Note: the PDK is modified. The flow below ran on ASAP7 with modified .lib files, in which the cells' delays, pin capacitances and power were randomly rescaled. The results are therefore not those of the original ASAP7. The other PDK files (.lef, .gds, wire RC) are unchanged.

<file path="src/rtl/sram_arb_pkg.sv">
// Shared types and constants for the two-master SRAM port arbiter.
// Latency: n/a (types only).
// Backpressure: n/a (types only).
package sram_arb_pkg;

   // Arbiter mode: open arbitration, or m1 holding the port for a burst
   typedef enum logic {
      ARB  = 1'b0,
      LOCK = 1'b1
   } arb_state_e;

   // Identifies which requester owns a grant or a read response
   typedef enum logic {
      MST_M0 = 1'b0,
      MST_M1 = 1'b1
   } mst_id_e;

   // Address bit that selects the MMIO status region instead of SRAM
   localparam int MMIO_ADDR_BIT = 31;

   function automatic logic is_mmio(input logic [31:0] addr);
      return addr[MMIO_ADDR_BIT];
   endfunction

endpackage

</file>
<file path="src/rtl/sram_port_arb.sv">
// Two-master (CPU m0, DMA m1) arbiter onto a single-port SRAM with an MMIO status window.
// Latency: grant is combinational in the request cycle; read data returns 1 cycle after grant.
// Backpressure: a master whose gnt is low holds its request; m1_lock stalls m0 for a whole burst.
// Build option: define SRAM_PORT_ARB_RR_EN for round-robin conflicts instead of
// fixed m0 priority with an m1 starvation counter.
module sram_port_arb
   import sram_arb_pkg::*;
#(
   parameter int STARVE_MAX = 4
) (
   input  logic        clk,
   input  logic        rst,
   input  logic        m0_req,
   input  logic        m0_we,
   input  logic [3:0]  m0_ben,
   input  logic [31:0] m0_addr,
   input  logic [31:0] m0_wdata,
   output logic        m0_gnt,
   output logic        m0_rvalid,
   output logic [31:0] m0_rdata,
   input  logic        m1_req,
   input  logic        m1_we,
   input  logic [3:0]  m1_ben,
   input  logic [31:0] m1_addr,
   input  logic [31:0] m1_wdata,
   input  logic        m1_lock,
   output logic        m1_gnt,
   output logic        m1_rvalid,
   output logic [31:0] m1_rdata,
   output logic        sram_cen,
   output logic        sram_wen,
   output logic [3:0]  sram_ben,
   output logic [31:0] sram_addr,
   output logic [31:0] sram_din,
   input  logic [31:0] sram_dout,
   input  logic [31:0] mmio_rdata,
   output logic        mmio_sel
);

   arb_state_e  state_q, state_d;
   logic        gnt0, gnt1, gnt_any;
   logic        sel_we, sel_mmio;
   logic [3:0]  sel_ben;
   logic [31:0] sel_addr, sel_wdata;
   logic        rsp_vld_q, rsp_mmio_q;
   mst_id_e     rsp_owner_q;
   logic [31:0] rsp_mmio_dat_q;
   logic [31:0] rsp_rdata;

`ifdef SRAM_PORT_ARB_RR_EN
   mst_id_e     last_q, last_d;
`else
   localparam logic [3:0] STARVE_LIM = 4'(STARVE_MAX);
   logic [3:0]  starve_cnt_q, starve_cnt_d;
`endif

   // Grant decision and next arbiter state; reset forces every grant low
   always_comb begin
      gnt0    = 1'b0;
      gnt1    = 1'b0;
      state_d = state_q;
`ifdef SRAM_PORT_ARB_RR_EN
      last_d  = last_q;
`else
      starve_cnt_d = starve_cnt_q;
`endif
      if (!rst) begin
         case (state_q)
            ARB: begin
               if (m0_req && m1_req) begin
`ifdef SRAM_PORT_ARB_RR_EN
                  // Whoever won last time yields this conflict
                  if (last_q == MST_M0) gnt1 = 1'b1;
                  else                  gnt0 = 1'b1;
`else
                  // m0 wins unless m1 has already lost STARVE_MAX conflicts
                  if (starve_cnt_q == STARVE_LIM) begin
                     gnt1 = 1'b1;
                  end else begin
                     gnt0 = 1'b1;
                     if (starve_cnt_q != 4'hF) starve_cnt_d = starve_cnt_q + 4'd1;
                  end
`endif
               end else begin
                  gnt0 = m0_req;
                  gnt1 = m1_req;
               end
`ifndef SRAM_PORT_ARB_RR_EN
               if (gnt1) starve_cnt_d = '0;
`endif
               if (gnt1 && m1_lock) state_d = LOCK;
            end
            LOCK: begin
               // m0 is stalled and the starvation count is frozen during a burst
               gnt1 = m1_req;
               if (!m1_req || !m1_lock) state_d = ARB;
            end
         endcase
`ifdef SRAM_PORT_ARB_RR_EN
         if (gnt0)      last_d = MST_M0;
         else if (gnt1) last_d = MST_M1;
`endif
      end
   end

   // Arbiter state registers
   always_ff @(posedge clk) begin
      if (rst) begin
         state_q <= ARB;
`ifdef SRAM_PORT_ARB_RR_EN
         last_q  <= MST_M1;
`else
         starve_cnt_q <= '0;
`endif
      end else begin
         state_q <= state_d;
`ifdef SRAM_PORT_ARB_RR_EN
         last_q  <= last_d;
`else
         starve_cnt_q <= starve_cnt_d;
`endif
      end
   end

   assign gnt_any   = gnt0 | gnt1;
   assign sel_we    = gnt1 ? m1_we    : m0_we;
   assign sel_ben   = gnt1 ? m1_ben   : m0_ben;
   assign sel_addr  = gnt1 ? m1_addr  : m0_addr;
   assign sel_wdata = gnt1 ? m1_wdata : m0_wdata;
   assign sel_mmio  = gnt_any & is_mmio(sel_addr);

   assign m0_gnt    = gnt0;
   assign m1_gnt    = gnt1;
   assign sram_cen  = gnt_any;
   // MMIO is read-only from this port: writes there never reach the SRAM
   assign sram_wen  = gnt_any & sel_we & ~sel_mmio;
   assign sram_ben  = gnt_any ? sel_ben   : '0;
   assign sram_addr = gnt_any ? sel_addr  : '0;
   assign sram_din  = gnt_any ? sel_wdata : '0;
   assign mmio_sel  = sel_mmio;

   // Read response tracking: owner, source and MMIO word captured at grant
   always_ff @(posedge clk) begin
      if (rst) begin
         rsp_vld_q      <= 1'b0;
         rsp_mmio_q     <= 1'b0;
         rsp_owner_q    <= MST_M0;
         rsp_mmio_dat_q <= '0;
      end else begin
         rsp_vld_q      <= gnt_any & ~sel_we;
         rsp_mmio_q     <= sel_mmio;
         rsp_owner_q    <= gnt1 ? MST_M1 : MST_M0;
         rsp_mmio_dat_q <= sel_mmio ? mmio_rdata : '0;
      end
   end

   // A response pending when reset arrives is dropped, not presented
   assign rsp_rdata = rsp_mmio_q ? rsp_mmio_dat_q : sram_dout;
   assign m0_rvalid = ~rst & rsp_vld_q & (rsp_owner_q == MST_M0);
   assign m1_rvalid = ~rst & rsp_vld_q & (rsp_owner_q == MST_M1);
   assign m0_rdata  = m0_rvalid ? rsp_rdata : '0;
   assign m1_rdata  = m1_rvalid ? rsp_rdata : '0;

endmodule

</file>
<file path="config.mk">
export PLATFORM = asap7
export DESIGN_NAME = sram_port_arb
export DESIGN_NICKNAME = d
export VERILOG_FILES = /design/src/rtl/sram_arb_pkg.sv /design/src/rtl/sram_port_arb.sv
export SDC_FILE = /design/constraint.sdc
export NUM_CORES = 1
export LEC_CHECK = 0
export BC_NLDM_LIB_FILES = /design/modified/asap7sc7p5t_AO_RVT_FF_nldm_211120.lib /design/modified/asap7sc7p5t_INVBUF_RVT_FF_nldm_220122.lib /design/modified/asap7sc7p5t_OA_RVT_FF_nldm_211120.lib /design/modified/asap7sc7p5t_SIMPLE_RVT_FF_nldm_211120.lib /design/modified/asap7sc7p5t_SEQ_RVT_FF_nldm_220123.lib
export BUFFER_PORTS_ARGS = -buffer_cell BUFx3_ASAP7_75t_R
export CORE_AREA = 0.5 0.5 11.5 11.7
export CORNER = BC
export DETAILED_ROUTE_END_ITERATION = 8
export DIE_AREA = 0 0 12 12.2
export PLACE_DENSITY = 0.82
export SETUP_SLACK_MARGIN = 5.0
export SYNTH_ARGS = -nofsm -noshare
export SYNTH_HDL_FRONTEND = slang
export SYNTH_SLANG_ARGS = --single-unit
</file>
<file path="constraint.sdc">
# times in ps, capacitances in fF
create_clock -name clk -period 260 [get_ports clk]
set_input_delay 13 -clock clk [delete_from_list [all_inputs] [get_ports clk]]
set_output_delay 13 -clock clk [all_outputs]
set_load 3 [all_outputs]
</file>
<file path="asap7_excerpts/config.mk">
# From asap7/config.mk (excerpt)
# A value set with ?= is a default, which the design's own settings replace.
export DONT_USE_CELLS          = *x1p*_ASAP7* *xp*_ASAP7*
export DONT_USE_CELLS          += SDF* ICG*
export MIN_ROUTING_LAYER       ?= M2
export MIN_CLK_ROUTING_LAYER   ?= M4
export MAX_ROUTING_LAYER       ?= M7
</file>
<file path="asap7_excerpts/tech.lef">
# From asap7/lef/asap7_tech_1x_201209.lef (excerpt)
LAYER M1
  TYPE ROUTING ;
  DIRECTION VERTICAL ;
  PITCH 0.036 ;
  WIDTH 0.018 ;
END M1
LAYER M2
  TYPE ROUTING ;
  DIRECTION HORIZONTAL ;
  WIDTH 0.018 ;
  PITCH 0.045 0.036 ;
END M2
LAYER M3
  TYPE ROUTING ;
  DIRECTION VERTICAL ;
  PITCH 0.036 ;
  WIDTH 0.018 ;
END M3
LAYER M4
  TYPE ROUTING ;
  DIRECTION HORIZONTAL ;
  PITCH 0.048 ;
  WIDTH 0.024 ;
END M4
LAYER M5
  TYPE ROUTING ;
  DIRECTION VERTICAL ;
  PITCH 0.048 ;
  WIDTH 0.024 ;
END M5
LAYER M6
  TYPE ROUTING ;
  DIRECTION HORIZONTAL ;
  PITCH 0.064 ;
  WIDTH 0.032 ;
END M6
LAYER M7
  TYPE ROUTING ;
  DIRECTION VERTICAL ;
  PITCH 0.064 ;
  WIDTH 0.032 ;
  TYPE ROUTING ;
  DIRECTION VERTICAL ;
END M7
# From asap7/lef/asap7sc7p5t_28_R_1x_220121a.lef (excerpt)
SITE asap7sc7p5t
  CLASS CORE ;
  SIZE 0.054 BY 0.270 ;
END asap7sc7p5t
</file>
<file path="asap7_excerpts/setRC.tcl">
# From asap7/setRC.tcl (excerpt)
# kohm/um and fF/um, for estimates until the routed wires are extracted.
set_layer_rc -layer M2 -resistance 4.62311E-02 -capacitance 1.84542E-01
set_layer_rc -layer M3 -resistance 3.63251E-02 -capacitance 1.53955E-01
set_layer_rc -layer M4 -resistance 2.03083E-02 -capacitance 1.89434E-01
set_layer_rc -layer M5 -resistance 1.93005E-02 -capacitance 1.71593E-01
set_layer_rc -layer M6 -resistance 1.18619E-02 -capacitance 1.76146E-01
set_layer_rc -layer M7 -resistance 1.25311E-02 -capacitance 1.47030E-01
set_wire_rc -signal -resistance 3.23151E-02 -capacitance 1.73323E-01
set_wire_rc -clock -resistance 5.13971E-02 -capacitance 1.44549E-01
</file>
<file path="asap7_excerpts/modified/cells.lib">
/* Modified .lib (not the original ASAP7 values) */
/* Excerpt of the modified library that the flow read. It holds, for a selection of cell families,
   the type with the most total area after synthesis (run 1). Some cells of the worst setup path
   after layout (run 1) are included. Delay tables are given for some arcs of that path, cut to the
   rows and columns near its slews and loads. Where several tables fit an arc's edges, the slowest
   sets its delay; tables that set no delay on this path are left out. Further tables are examples,
   with their first few index points only. All files have the units and conditions of the first.
   Other cells, attributes and tables are omitted. */
/* /design/modified/asap7sc7p5t_AO_RVT_FF_nldm_211120.lib (modified) */
library (asap7sc7p5t_AO_RVT_FF_nldm_211120) {
  delay_model : table_lookup;
  capacitive_load_unit (1,ff);
  leakage_power_unit : "1pW";
  time_unit : "1ps";
  voltage_unit : "1V";
  nom_voltage : 0.77;
  lu_table_template (delay_template_7x7_x1) {
    variable_1 : input_net_transition;
    variable_2 : total_output_net_capacitance;
  }
  power_lut_template (power_template_7x7_x1) {
    variable_1 : input_transition_time;
    variable_2 : total_output_net_capacitance;
  }
  cell (AO32x1_ASAP7_75t_R) {
    area : 0.11664;
    leakage_power () {
      value : 121.574;
    }
    pin (Y) {
      direction : output;
      function : "(A1 * A2 * A3) + (B1 * B2)";
      timing () {
        related_pin : "B1";
        timing_sense : positive_unate;
        timing_type : combinational;
        when : "(A1 * A2 * !A3 * B2)";
        cell_fall (delay_template_7x7_x1) {
          index_1 ("20, 40");
          index_2 ("0.72, 1.44");
          values ( \
            "21.1045, 23.195", \
            "25.9143, 28.0028" \
          );
        }
      }
      internal_power () {
        related_pin : "B2";
        when : "(!A1 * !A2 * !A3 * B1)";
        rise_power (power_template_7x7_x1) {
          index_1 ("5, 10, 20");
          index_2 ("0.72, 1.44, 2.88");
          values ( \
            "0.0741724, 0.0768708, 0.0799328", \
            "0.0720617, 0.0745714, 0.0776101", \
            "0.0699971, 0.070912, 0.0743662" \
          );
        }
      }
    }
    pin (A1) {
      direction : input;
      capacitance : 0.633764;
    }
    pin (A2) {
      direction : input;
      capacitance : 0.5355;
    }
    pin (A3) {
      direction : input;
      capacitance : 0.589891;
    }
    pin (B1) {
      direction : input;
      capacitance : 0.553936;
    }
    pin (B2) {
      direction : input;
      capacitance : 0.505121;
    }
  }
}
/* /design/modified/asap7sc7p5t_INVBUF_RVT_FF_nldm_220122.lib (modified) */
library (asap7sc7p5t_INVBUF_RVT_FF_nldm_211120) {
  lu_table_template (delay_template_7x7_x1) {
    variable_1 : input_net_transition;
    variable_2 : total_output_net_capacitance;
  }
  cell (BUFx2_ASAP7_75t_R) {
    area : 0.0729;
    leakage_power () {
      value : 126.119;
    }
    pin (Y) {
      direction : output;
      function : "A";
    }
    pin (A) {
      direction : input;
      capacitance : 0.605894;
    }
  }
  cell (BUFx3_ASAP7_75t_R) {
    area : 0.08748;
    pin (Y) {
      direction : output;
      function : "A";
      timing () {
        related_pin : "A";
        timing_sense : positive_unate;
        timing_type : combinational;
        cell_fall (delay_template_7x7_x1) {
          index_1 ("5, 10, 20");
          index_2 ("1.44, 2.88, 5.76");
          values ( \
            "12.1753, 13.7857, 16.5021", \
            "13.7892, 15.4008, 18.1104", \
            "16.8735, 18.4813, 21.196" \
          );
        }
      }
    }
    pin (A) {
      direction : input;
      capacitance : 0.728189;
    }
  }
  cell (INVx1_ASAP7_75t_R) {
    area : 0.04374;
    leakage_power () {
      value : 47.6197;
    }
    pin (Y) {
      direction : output;
      function : "!A";
      timing () {
        related_pin : "A";
        timing_sense : negative_unate;
        timing_type : combinational;
        cell_rise (delay_template_7x7_x1) {
          index_1 ("5, 10");
          index_2 ("0.72, 1.44, 2.88");
          values ( \
            "6.43508, 8.88193, 13.6732", \
            "8.26634, 10.9655, 15.7353" \
          );
        }
      }
    }
    pin (A) {
      direction : input;
      capacitance : 0.69739;
    }
  }
}
/* /design/modified/asap7sc7p5t_OA_RVT_FF_nldm_211120.lib (modified) */
library (asap7sc7p5t_OA_RVT_FF_nldm_211120) {
  lu_table_template (delay_template_7x7_x1) {
    variable_1 : input_net_transition;
    variable_2 : total_output_net_capacitance;
  }
  cell (OA31x2_ASAP7_75t_R) {
    area : 0.2187;
    leakage_power () {
      value : 145.311;
    }
    pin (Y) {
      direction : output;
      function : "(A1 * B1) + (A2 * B1) + (A3 * B1)";
      timing () {
        related_pin : "A1";
        timing_sense : positive_unate;
        timing_type : combinational;
        cell_rise (delay_template_7x7_x1) {
          index_1 ("5, 10");
          index_2 ("1.44, 2.88");
          values ( \
            "32.6292, 36.9549", \
            "34.682, 39.0233" \
          );
        }
      }
    }
    pin (A1) {
      direction : input;
      capacitance : 1.00616;
    }
    pin (A2) {
      direction : input;
      capacitance : 1.0106;
    }
    pin (A3) {
      direction : input;
      capacitance : 1.19345;
    }
    pin (B1) {
      direction : input;
      capacitance : 0.572849;
    }
  }
}
/* /design/modified/asap7sc7p5t_SIMPLE_RVT_FF_nldm_211120.lib (modified) */
library (asap7sc7p5t_SIMPLE_RVT_FF_nldm_250407) {
  lu_table_template (delay_template_7x7) {
    variable_1 : input_net_transition;
    variable_2 : total_output_net_capacitance;
  }
  power_lut_template (power_template_7x7) {
    variable_1 : input_transition_time;
    variable_2 : total_output_net_capacitance;
  }
  cell (AND2x2_ASAP7_75t_R) {
    area : 0.08748;
    cell_leakage_power : 77.6811;
    leakage_power () {
      value : 77.6811;
    }
    pin (Y) {
      direction : output;
      function : "(A * B)";
      internal_power () {
        related_pin : "B";
        rise_power (power_template_7x7) {
          index_1 ("5, 10");
          index_2 ("1.44, 2.88, 5.76");
          values ( \
            "0.381133, 0.39386, 0.406111", \
            "0.37537, 0.386495, 0.399984" \
          );
        }
      }
    }
    pin (A) {
      direction : input;
      capacitance : 0.803048;
    }
    pin (B) {
      direction : input;
      capacitance : 0.819356;
    }
  }
  cell (AND3x4_ASAP7_75t_R) {
    area : 0.20412;
    pin (Y) {
      direction : output;
      function : "(A * B * C)";
      timing () {
        related_pin : "B";
        timing_sense : positive_unate;
        timing_type : combinational;
        cell_fall (delay_template_7x7) {
          index_1 ("20, 40");
          index_2 ("2.88, 5.76, 11.52");
          values ( \
            "33.6708, 37.2019, 43.0524", \
            "42.2816, 45.8998, 51.825" \
          );
        }
      }
    }
    pin (A) {
      direction : input;
      capacitance : 1.54107;
    }
    pin (B) {
      direction : input;
      capacitance : 1.47781;
    }
    pin (C) {
      direction : input;
      capacitance : 1.52819;
    }
  }
  cell (NAND2x1_ASAP7_75t_R) {
    area : 0.08748;
    cell_leakage_power : 64.9903;
    leakage_power () {
      value : 64.9903;
    }
    pin (Y) {
      direction : output;
      function : "(!A) + (!B)";
      timing () {
        related_pin : "B";
        timing_sense : negative_unate;
        timing_type : combinational;
        cell_fall (delay_template_7x7) {
          index_1 ("20, 40, 80");
          index_2 ("1.44, 2.88, 5.76");
          values ( \
            "8.2657, 11.4738, 16.5795", \
            "10.1907, 14.4341, 21.0559", \
            "12.2086, 17.9002, 26.7579" \
          );
        }
      }
    }
    pin (A) {
      direction : input;
      capacitance : 1.21925;
    }
    pin (B) {
      direction : input;
      capacitance : 1.22102;
    }
  }
  cell (NOR2x1_ASAP7_75t_R) {
    area : 0.08748;
    cell_leakage_power : 66.5157;
    leakage_power () {
      value : 66.5157;
    }
    pin (Y) {
      direction : output;
      function : "(!A * !B)";
      timing () {
        related_pin : "A";
        timing_sense : negative_unate;
        timing_type : combinational;
        cell_rise (delay_template_7x7) {
          index_1 ("5, 10");
          index_2 ("0.72, 1.44");
          values ( \
            "9.81613, 12.5491", \
            "11.5793, 14.3995" \
          );
        }
      }
    }
    pin (A) {
      direction : input;
      capacitance : 1.61237;
    }
    pin (B) {
      direction : input;
      capacitance : 1.6342;
    }
  }
  cell (OR3x1_ASAP7_75t_R) {
    area : 0.08748;
    cell_leakage_power : 74.2628;
    leakage_power () {
      value : 74.2628;
    }
    pin (Y) {
      direction : output;
      function : "(A) + (B) + (C)";
    }
    pin (A) {
      direction : input;
      capacitance : 0.804045;
    }
    pin (B) {
      direction : input;
      capacitance : 0.75422;
    }
    pin (C) {
      direction : input;
      capacitance : 0.79491;
    }
  }
  cell (OR4x1_ASAP7_75t_R) {
    area : 0.10206;
    pin (Y) {
      direction : output;
      function : "(A) + (B) + (C) + (D)";
      timing () {
        related_pin : "D";
        timing_sense : positive_unate;
        timing_type : combinational;
        cell_fall (delay_template_7x7) {
          index_1 ("5, 10, 20");
          index_2 ("2.88, 5.76, 11.52");
          values ( \
            "31.7396, 39.3463, 52.8995", \
            "32.496, 40.102, 53.6546", \
            "33.9493, 41.5415, 55.1093" \
          );
        }
      }
    }
    pin (A) {
      direction : input;
      capacitance : 0.808024;
    }
    pin (B) {
      direction : input;
      capacitance : 0.754783;
    }
    pin (C) {
      direction : input;
      capacitance : 0.753171;
    }
    pin (D) {
      direction : input;
      capacitance : 0.775445;
    }
  }
}
/* /design/modified/asap7sc7p5t_SEQ_RVT_FF_nldm_220123.lib (modified) */
library (asap7sc7p5t_SEQ_RVT_FF_nldm_220123) {
  lu_table_template (delay_template_7x7) {
    variable_1 : input_net_transition;
    variable_2 : total_output_net_capacitance;
  }
  power_lut_template (passive_power_template_7x1) {
    variable_1 : input_transition_time;
  }
  cell (DFFHQNx1_ASAP7_75t_R) {
    area : 0.2916;
    leakage_power () {
      value : 132.614;
    }
    pin (QN) {
      direction : output;
      function : "IQN";
    }
    pin (CLK) {
      direction : input;
      capacitance : 0.610752;
      internal_power () {
        when : "(!D * !QN)";
        fall_power (passive_power_template_7x1) {
          index_1 ("5, 10");
          values ( \
            "0.678842, 0.673363" \
          );
        }
      }
    }
    pin (D) {
      direction : input;
      capacitance : 0.726979;
    }
    ff (IQN,IQNN) {
      clocked_on : "CLK";
      next_state : "!D";
    }
  }
  cell (DFFHQNx2_ASAP7_75t_R) {
    area : 0.30618;
    pin (QN) {
      direction : output;
      function : "IQN";
      timing () {
        related_pin : "CLK";
        timing_sense : non_unate;
        timing_type : rising_edge;
        cell_rise (delay_template_7x7) {
          index_1 ("10, 20, 40");
          index_2 ("2.88, 5.76");
          values ( \
            "44.7913, 50.9558", \
            "47.3786, 53.5183", \
            "51.1412, 57.2802" \
          );
        }
      }
    }
    pin (CLK) {
      direction : input;
      capacitance : 0.610692;
    }
    pin (D) {
      direction : input;
      capacitance : 0.727217;
    }
    ff (IQN,IQNN) {
      clocked_on : "CLK";
      next_state : "!D";
    }
  }
}
</file>
Results with the modified .lib:
# The excerpt's cells in the synthesized netlist (run 1)
# synth_cell_usage
cell_type,count,area_um2
DFFHQNx1,40,11.664
AND2x2,103,9.010
AO32x1,68,7.932
NOR2x1,34,2.974
BUFx2,38,2.770
OA31x2,3,0.656
INVx1,11,0.481
NAND2x1,4,0.350
BUFx3,3,0.262
OR3x1,2,0.175
OR4x1,1,0.102
other types (14),55,5.642
all cells,362,42.020

# Cell delays on the worst setup path of the routed design (run 1)
# With extracted wires. A load is pins plus wire; the timer also models wire resistance, so a delay can differ from the table's value at that load.
# layout_path_start
path_type,register -> output
launch_clock_arrival_ps,43.7
# layout_path_arcs
cell_type,pins,edge_in_out,input_wire_delay_ps,input_transition_ps,fanout,load_cap_fF,arc_delay_ps,out_arrival_ps
DFFHQNx2,CLK to QN,rise to rise,0.0,20.1,3,3.15,47.9,91.6
NAND2x1,B to Y,rise to fall,0.2,21.1,2,2.11,9.8,101.6
OR4x1,D to Y,fall to fall,0.1,13.2,4,4.12,36.0,137.8
AND3x4,B to Y,fall to fall,0.4,27.3,3,7.76,42.2,180.3
BUFx12f,A to Y,fall to fall,0.7,23.4,35,24.97,20.3,201.3
AO32x1,B1 to Y,fall to fall,5.1,23.6,1,0.98,22.7,229.1
BUFx3,A to Y,fall to fall,0.1,9.1,1,3.97,15.5,244.8
# layout_path_end
arrival_ps,246.1
required_time_ps,247.0
path_slack_ps,0.9

Results with the modified .lib:
==> summary.txt, run 1 <==
Status
  – Status: finished, final reports clean

Yosys
  – Synth warnings: 1
  – Synthesized area: 42.0 sq um
  – Yosys cell types: 25
  – Most common flop cell mapped by yosys: DFFHQNx1
  – Synth top area cells: DFFHQNx1, AND2x2, AO32x1
  – Sequential fraction of the synthesis area: 27.8%
  – Post-Syn Instances: 362
  – Area share of the largest cell type after synthesis: 27.8%
  – Syn Nets: 569
  – #FFs+latches synth: 40
  – Asr flop ratio synth: 0%
  – Syn_area_per_cell: 0.116 sq um
  – Post-synth top area cell: DFFHQNx1

Clocking
  – Worst-skew pair later-pin latency: 44 ps
  – CTS tree: built
  – CTS Buf Count: 5
  – Root Driver: BUFx4
  – CTS clk-pin slew, worst paths: 20 ps
  – Clock tree buffer depth: 2
  – Clock sinks: 40
  – H-Tree Depth: 2

Power
  – Peak VDD IR: 0.00467 V
  – Total power draw: 0.630 mW
  – Pleak: 71.9 nW
  – Power Dens Cells: 7880 nW/um^2

STA
  – Min Clock Period, post-route: 259 ps
  – RSZ-0062 raised after global routing: yes
  – Final Worst Setup Slack: 0.949 ps
  – Worst-Margin Slew: 108 ps
  – Minimum hold slack: 3.07 ps
  – Rel. slew slack: 66.3%
  – Final Setup Violations: 0
  – Period utilization: 99.6%
  – Peak Freq: 3.86 GHz
  – Final clock skew: 2.80 ps
  – Hold violation count in the final report: 0
  – Max-slew violation count: 0

Placement
  – Place WS: 25.6 ps
  – Placed cell count: 755
  – IO Port Bufs: 345
  – Gpl congestion: 0.655
  – HPWL after detailed placement: 1340 um
  – Area of placed instances: 72.3 sq um

Finish
  – Share of cells above drive strength 1: 74.3%
  – Final net count: 969
  – Final instance area: 80.0 sq um
  – Reg area: 11.7 sq um
  – Multi-input logic area: 26.7 sq um
  – P&R area growth vs syn: 90.4%
  – # fillers: 629
  – Antenna Diode Count: 0
  – Non-Filler Instances: 845

Detailed routing
  – M3 WL: 748 um
  – Routed Wire Length: 1680 um
  – ANT nets after route: 0
  – Initial DRC Count: 133
  – Vias/cell: 6.51
  – WL/cell: 1.98 um
  – M2 wire length: 483 um
  – First drt pass iteration count: 4
  – M4 WL: 315 um
  – DRC: 0
  – Vias post-DR: 5501

Floorplan
  – I/O pins: 346
  – Initial Util: 34.8%
  – Die extent in x: 12 um
  – Rows: 41
  – Core Region: 121 sq um
  – Die area: 146 sq um
  – Die Span Y: 12.2 um

Run
  – Max-cap violations: 0

Setup path
  – Critical Path End Type: primary output
  – Crit path max fanout: 35
  – Critical Path Start Type: flop
  – WP data required: 247 ps
  – CP Data Arrival Time: 246 ps
  – Crit path kind: flop to primary output

Global routing
  – First-pass GRT wire length: 2550 um
  – Final global-route overflow total: 0
  – Total track usage: 13.4%
  – Number of global-route vias before repair: 5357
  – Largest net degree at the start of global routing: 74

Min path
  – Hold Path Class: primary input to flop
placed cells by master, fill, tap and decap left out:
cell	instances
OR2x2	1
DFFHQNx2	5
AOI221x1	1
OA21x2	1
AO21x1	32
INVx1	10
INVx3	1
AND2x4	2
BUFx2	75
BUFx3	353
AOI21x1	1
BUFx12f	1
OA31x2	3
NAND3x1	1
AO32x1	68
AO31x2	1
BUFx4f	1
OA211x2	3
NAND2x1	4
OAI21x1	2
DFFHQNx1	35
OR3x1	2
OR4x1	1
NOR2x1	34
INVx2	1
AND3x1	5
OR3x2	1
BUFx4	6
BUFx10	2
AND2x2	102
AND3x4	1
BUFx6f	3
BUFx16f	1
INVx4	1
AO33x2	2
cell families after synthesis:
| group | after synthesis | synth area share (%) |
|---|---|---|
| buf+inv | 54 | 9.06 |
| simple gates | 154 | 32.4 |
| flops | 40 | 27.8 |
| compound gates | 114 | 30.7 |
worst paths after layout:
check | from | slack, ps | end | cells past startpoint
min reg2reg | starve_cnt_q[2] | 64 | starve_cnt_q[2] | 2
min | m0_addr[31] | 3 | rsp_mmio_q | 3
max reg2reg | starve_cnt_q[1] | 24 | starve_cnt_q[1] | 6
max | starve_cnt_q[3] | 0.9 | sram_din[15] | 6
layout make-up:
class | instances | area share [%]
inverters | 11 | 0.620
repair buffers | 436 | 47.4
flip-flops and latches | 40 | 14.7
multi-input cells | 268 | 33.4
clock inverters | 2 | 0.200
clock buffers | 6 | 0.765
well taps | 82 | 2.99
what timing repair did:
item                                    4_1_cts  5_1_grt
gates resized for setup                       7       10
setup buffers                                 3        2
endpoints found under the setup margin       71       68
hold endpoints to repair                     36        0
gates cloned                                  0        2
hold buffers                                 75        0
pin swaps                                     1        9
state kept, by name, summed over array words and instances, names as in the netlist:
| register | cells |
|---|---|
| rsp_mmio_dat_q | 32 |
| rsp_mmio_q | 1 |
| rsp_owner_q | 1 |
| rsp_vld_q | 1 |
| starve_cnt_q | 4 |
| state_q | 1 |
layer usage:
layer / part of all wire, % / global-route usage (%) / vias to the layer above
M1: - / - / 2108
M2: 29 / 24.8 / 2608
M3: 45 / 25.9 / 603
M4: 19 / 9.34 / 178
M5: 7.6 / 5.87 / 4
M6: 0.060 / 0 / 0
M7: 0 / 0 / -
critical path, cell delays in order, from the launching register on:
cell	delay, ps
DFFHQNx2	48
NAND2x1	10
OR4x1	36
AND3x4	42
BUFx12f	20
AO32x1	23
BUFx3	16
Yosys cell counts (2+ instances only):
| cell type | count |
|---|---|
| OAI21x1 | 2 |
| BUFx3 | 3 |
| NAND2x1 | 4 |
| DFFHQNx1 | 40 |
| AO33x2 | 2 |
| OR3x1 | 2 |
| NOR2x1 | 34 |
| BUFx6f | 2 |
| AND3x1 | 6 |
| OA211x2 | 3 |
| BUFx2 | 38 |
| AO32x1 | 68 |
| AND2x2 | 103 |
| OA31x2 | 3 |
| AO21x1 | 32 |
| INVx1 | 11 |
power by group:
part,switching [mW],internal [mW],total (mW)
combinational,0.148,0.122,0.269
clock,0.0895,0.0379,0.127
sequential,0.00686,0.227,0.234
stage by stage:
step | setup TNS [ps] | utilization, %
final | 0 | 66.3
after global routing | -49.2 | 66.3
after CTS | 0 | 65.5
after detailed placement | 0 | 59.9
after global placement | 0 | 59.9
after floorplan | 0 | -
No activity file was read; power rests on OpenSTA's default activity.
==> run 2, diff against run 1 <==
Settings changed: CORE_AREA 0.5 0.5 11.5 11.7 to unset, CORE_MARGIN set to 1, CORE_UTILIZATION set to 38, DIE_AREA 0 0 12 12.2 to unset, PLACE_DENSITY 0.82 to 0.87.
Results with the modified .lib:
==> run 2 against run 1 <==
Net effect:
- the flow now finishes with violations (negative setup slack)
- maximum frequency shrank 3.5%
- first-iteration DRC count shrank 11%
- critical path depth is the same
- sequential share of layout area is essentially flat
- critical path type unchanged
==> summary.txt, run 2 (synthesis results as in run 1) <==
STA
  – Final clock skew: 4.66 ps
  – Min Clock Period, post-route: 269 ps
  – RSZ-0062 raised after global routing: yes
  – Hold violation count in the final report: 0
  – Max-slew violation count: 0
  – Minimum hold slack: 5.31 ps
  – Final Worst Setup Slack: -8.51 ps
  – Period utilization: 103%
  – Peak Freq: 3.72 GHz
  – Rel. slew slack: 62.3%
  – Worst-Margin Slew: 121 ps
  – Final Setup Violations: 22

Global routing
  – Number of global-route vias before repair: 5363
  – First-pass GRT wire length: 2680 um
  – Total track usage: 13.6%
  – Final global-route overflow total: 0
  – Largest net degree at the start of global routing: 74

Clocking
  – Worst-skew pair later-pin latency: 43 ps
  – Root Driver: BUFx2
  – H-Tree Depth: 2
  – Clock sinks: 40
  – CTS Buf Count: 5
  – CTS tree: built
  – Clock tree buffer depth: 2
  – CTS clk-pin slew, worst paths: 33 ps

Min path
  – Hold path depth: 4
  – Hold Path Class: primary input to flop

Setup path
  – CP max stage delay: 55 ps
  – R2R Setup Slk: 27 ps
  – Buf/Inv on CP: 3
  – Worst path slowest cell: DFFHQNx2
  – WP data required: 247 ps
  – CP Data Arrival Time: 256 ps
  – Crit path kind: flop to primary output
  – Crit path max-delay family: buffers and inverters
  – R2R Path End: starve_cnt_q[1]
  – Crit-path cells: AND2x4, AO31x2, BUFx12f, BUFx4f, AO32x1, BUFx3
  – Stages on the worst setup path: 6
  – Worst setup startpoint: starve_cnt_q[1]
  – Critical R2R Launch: starve_cnt_q[1]
  – Critical path endpoint: sram_din[20]
  – Critical Path End Type: primary output
  – Crit path max fanout: 58
  – Critical Path Start Type: flop
  – Worst Reg2Reg Path Length in Cells: 5

Status
  – Status: finished, violations left
  – Failing checks: negative setup slack

Finish
  – # fillers: 518
  – Final instance area: 79.8 sq um
  – Most frequent cells in the layout: BUFx3, AND2x2, BUFx2
  – P&R area growth vs syn: 89.9%
  – Max reg flops: 32
  – Antenna Diode Count: 0
  – Multi-input logic area: 26.7 sq um
  – Largest Register: rsp_mmio_dat_q
  – Reg area: 11.7 sq um
  – Final net count: 972
  – Commonest non-fill, non-tap cell in the layout: BUFx3
  – Regs by FF count: rsp_mmio_dat_q (32), starve_cnt_q (4)
  – Non-Filler Instances: 842
  – Share of cells above drive strength 1: 74.4%

Detailed routing
  – Initial DRC Count: 119
  – Vias post-DR: 5521
  – WL/cell: 2.21 um
  – ANT nets after route: 0
  – Routed Wire Length: 1860 um
  – Vias/cell: 6.56
  – First drt pass iteration count: 4
  – DRC: 0

Floorplan
  – Rows: 38
  – Die area: 157 sq um
  – Die extent in x: 12.5 um
  – I/O pins: 346
  – Initial Util: 39.1%
  – Die Span Y: 12.5 um
  – Core Region: 107 sq um

Placement
  – Area of placed instances: 72.4 sq um
  – Placed cell count: 751
  – HPWL after detailed placement: 1500 um
  – IO Port Bufs: 345
  – Gpl congestion: 0.687

Power
  – Pleak: 72.2 nW
  – Power Dens Cells: 7810 nW/um^2
  – Total power draw: 0.623 mW
  – Peak VDD IR: 0.00376 V

Run
  – Max-cap violations: 0
-- run 2: layout make-up --
class	count	area share [%]
Sequential cell	40	14.7
Inverter	11	0.621
Clock inverter	3	0.329
Tap cell	76	2.78
Clock buffer	5	0.457
Timing Repair Buffer	439	47.7
Multi-Input combinational cell	268	33.4
-- run 2: power by group --
group | internal (mW) | switching (mW) | total (mW)
Sequential | 0.227 | 0.00937 | 0.236
Clock | 0.0241 | 0.0947 | 0.119
Combinational | 0.122 | 0.147 | 0.268
-- run 2: what timing repair did --
action / in CTS / in global routing
cloned: 0 / 1
pin swaps: 1 / 4
hold buffers: 76 / 0
endpoints found under the setup margin: 73 / 55
resized for setup: 8 / 7
setup buffers: 5 / 1
hold endpoints to repair: 36 / 0
-- run 2: metrics by stage --
stage / TNS (ps) / setup slack (ps) / utilization (%)
floorplan: 0 / 48.8 / -
global placement: 0 / 26.9 / 67.4
detailed placement: 0 / 20.9 / 67.4
CTS: 0 / 5.89 / 73.7
global route: -104 / -4.42 / 74.3
finish: -107 / -8.51 / 74.3
-- run 2: how the worst min path moves through the flow --
stage / startpoint / end / slack (ps)
CTS: m1_lock / state_q / 4
finish: m1_lock / state_q / 5
global route: m1_lock / state_q / 2
global placement: rst / starve_cnt_q[2] / 21
floorplan: rst / starve_cnt_q[2] / 9
detailed placement: rst / starve_cnt_q[2] / 22
-- run 2: per-layer routing --
metal	routed length, um	share of wire [%]	vias up	track usage [%]
M4	433	23	158	12.5
M1	-	-	2114	-
M5	152	8.2	6	5.79
M2	467	25	2641	22.4
M3	799	43	600	26.6
M6	1	0.054	2	0
M7	4	0.22	-	0
-- run 2: worst min-delay path, stage by stage --
cell	delay (ps)
BUFx2	11
BUFx3	11
BUFx2	12
AND3x1	15
==> run 3, diff against run 2 <==
==> constraint.sdc (replaced) <==
# times in ps, capacitances in fF
create_clock -name clk -period 260 [get_ports clk]
set_input_delay 13 -clock clk [delete_from_list [all_inputs] [get_ports clk]]
set_output_delay 13 -clock clk [all_outputs]
set_load 10 [all_outputs]
Results with the modified .lib:
==> run 3 against run 2 <==
Net effect:
- the flow now finishes without violations
- routed wire length up 11%
- non-clock buffer count rose by 15
- register-to-register slack got worse by 15 ps
==> summary.txt, run 3 (synthesis results as in run 1) <==
Status
  – Status: finished, final reports clean

Global routing
  – Final global-route overflow total: 0
  – Total track usage: 13.9%
  – First-pass GRT wire length: 2700 um
  – Largest net degree at the start of global routing: 74
  – Number of global-route vias before repair: 5479

Finish
  – Max reg flops: 32
  – Non-Filler Instances: 857
  – Antenna Diode Count: 0
  – Final instance area: 85.2 sq um
  – Share of cells above drive strength 1: 74.8%
  – Most frequent cells in the layout: BUFx3, AND2x2, BUFx2
  – Final net count: 987
  – Largest Register: rsp_mmio_dat_q
  – Commonest non-fill, non-tap cell in the layout: BUFx3
  – Regs by FF count: rsp_mmio_dat_q (32), starve_cnt_q (4)
  – # fillers: 489
  – P&R area growth vs syn: 103%
  – Post-layout util: 79.3%

Floorplan
  – Rows: 38
  – Die area: 157 sq um
  – Core Region: 107 sq um
  – Die extent in x: 12.5 um
  – Initial Util: 39.1%
  – Die Span Y: 12.5 um
  – I/O pins: 346

Detailed routing
  – DRC: 0
  – Routed Wire Length: 2070 um
  – Vias post-DR: 5758
  – ANT nets after route: 0
  – WL/cell: 2.41 um
  – Initial DRC Count: 169
  – First drt pass iteration count: 4
  – Vias/cell: 6.72

Placement
  – HPWL after detailed placement: 1520 um
  – Area of placed instances: 72.7 sq um
  – Gpl congestion: 0.688
  – Placed cell count: 755
  – IO Port Bufs: 345
  – Place WS: 26.1 ps

Power
  – Sw frac: 46.9%
  – Power Dens Cells: 8700 nW/um^2
  – Pleak: 81.8 nW
  – Pint: 0.394 mW
  – Total power draw: 0.742 mW
  – Peak VDD IR: 0.00513 V
  – P_sw: 0.348 mW
  – Clock share of power: 15.7%
  – Reg power frac: 31.8%
  – Power share of the combinational group: 52.4%

STA
  – Min Clock Period, post-route: 258 ps
  – Peak Freq: 3.87 GHz
  – Rel. slew slack: 75.5%
  – Hold violation count in the final report: 0
  – Worst-Margin Slew: 78.5 ps
  – Minimum hold slack: 7.56 ps
  – Period utilization: 99.3%
  – Max-slew violation count: 0
  – Final Setup Violations: 0
  – Final clock skew: 4.39 ps
  – RSZ-0062 raised after global routing: yes
  – Final Worst Setup Slack: 1.79 ps
  – Post-Route Setup TNS: 0 ps

Clocking
  – Clock sinks: 40
  – Clock tree buffer depth: 2
  – CTS tree: built
  – Root Driver: BUFx2
  – H-Tree Depth: 2
  – CTS Buf Count: 5
  – CTS clk-pin slew, worst paths: 33 ps
  – Worst-skew pair later-pin latency: 42 ps

Setup path
  – Worst path slowest cell: DFFHQNx2
  – WP data required: 247 ps
  – Worst Reg2Reg Path Length in Cells: 9
  – CP max stage delay: 53 ps
  – CP Data Arrival Time: 245 ps
  – Crit-path cells: NAND2x1, OR4x1, AND3x4, BUFx12f, AO32x1, BUFx4f
  – Crit path max fanout: 35
  – Crit path kind: flop to primary output
  – Critical Path End Type: primary output
  – Critical Path Start Type: flop

Run
  – Max-cap violations: 0

Min path
  – Hold path depth: 4
  – Hold Path Class: primary input to flop
## run 3: cell count changes in the layout (fill, tap and decap cells not counted)
cell,delta
AND3x2,-1
AND3x4,+1
BUFx16f,+2
BUFx3,-47
BUFx6f,+58
BUFx8,+2
DFFHQNx1,+1
DFFHQNx2,-1
## run 3: critical path, delay by kind of cell (launching register included)
kind	cells	cell delay, ps
flip-flops	1	53
buffers and inverters	2	41
AND/OR/NAND/NOR	3	79
AO/OA/AOI/OAI	1	24
## run 3: layout make-up
class	instances	area, sq um	area share, %
clock inverter	3	0.262	0.308
timing repair buffer	454	43.4	50.9
inverter	11	0.496	0.582
multi-input combinational	268	26.8	31.4
tap	76	2.22	2.60
sequential	40	11.7	13.8
clock buffer	5	0.365	0.428
## run 3: worst paths after layout
check,from,endpoint,slack (ps)
min reg2reg,starve_cnt_q[2],starve_cnt_q[2],66
max,starve_cnt_q[3],sram_din[27],2
min,m1_lock,state_q,8
max reg2reg,starve_cnt_q[3],rsp_mmio_dat_q[28],13
## run 3: power groups by stage
stage               clock (mW)  sequential [mW]  combinational [mW]
finish                   0.117            0.236               0.389
global route             0.125            0.237               0.398
CTS                      0.119            0.236               0.355
detailed placement           0            0.245               0.331
global placement             0            0.244               0.328
floorplan                    0            0.241               0.221
## run 3: what timing repair did
action | in CTS | in global routing
endpoints found under the hold margin | 36 | 0
pin swaps | 25 | 56
gates cloned | 0 | 4
gates resized for setup | 9 | 135
setup buffers | 10 | 4
endpoints found under the setup margin | 71 | 69
hold buffers | 76 | 0
## run 3: metal layers
metal	vias up	track usage, %	wire length, um
M2	2808	22.7	505
M3	629	27.8	921
M1	2144	-	-
M5	0	5.14	177
M4	177	12.7	464
M7	-	0	0
M6	0	0	0
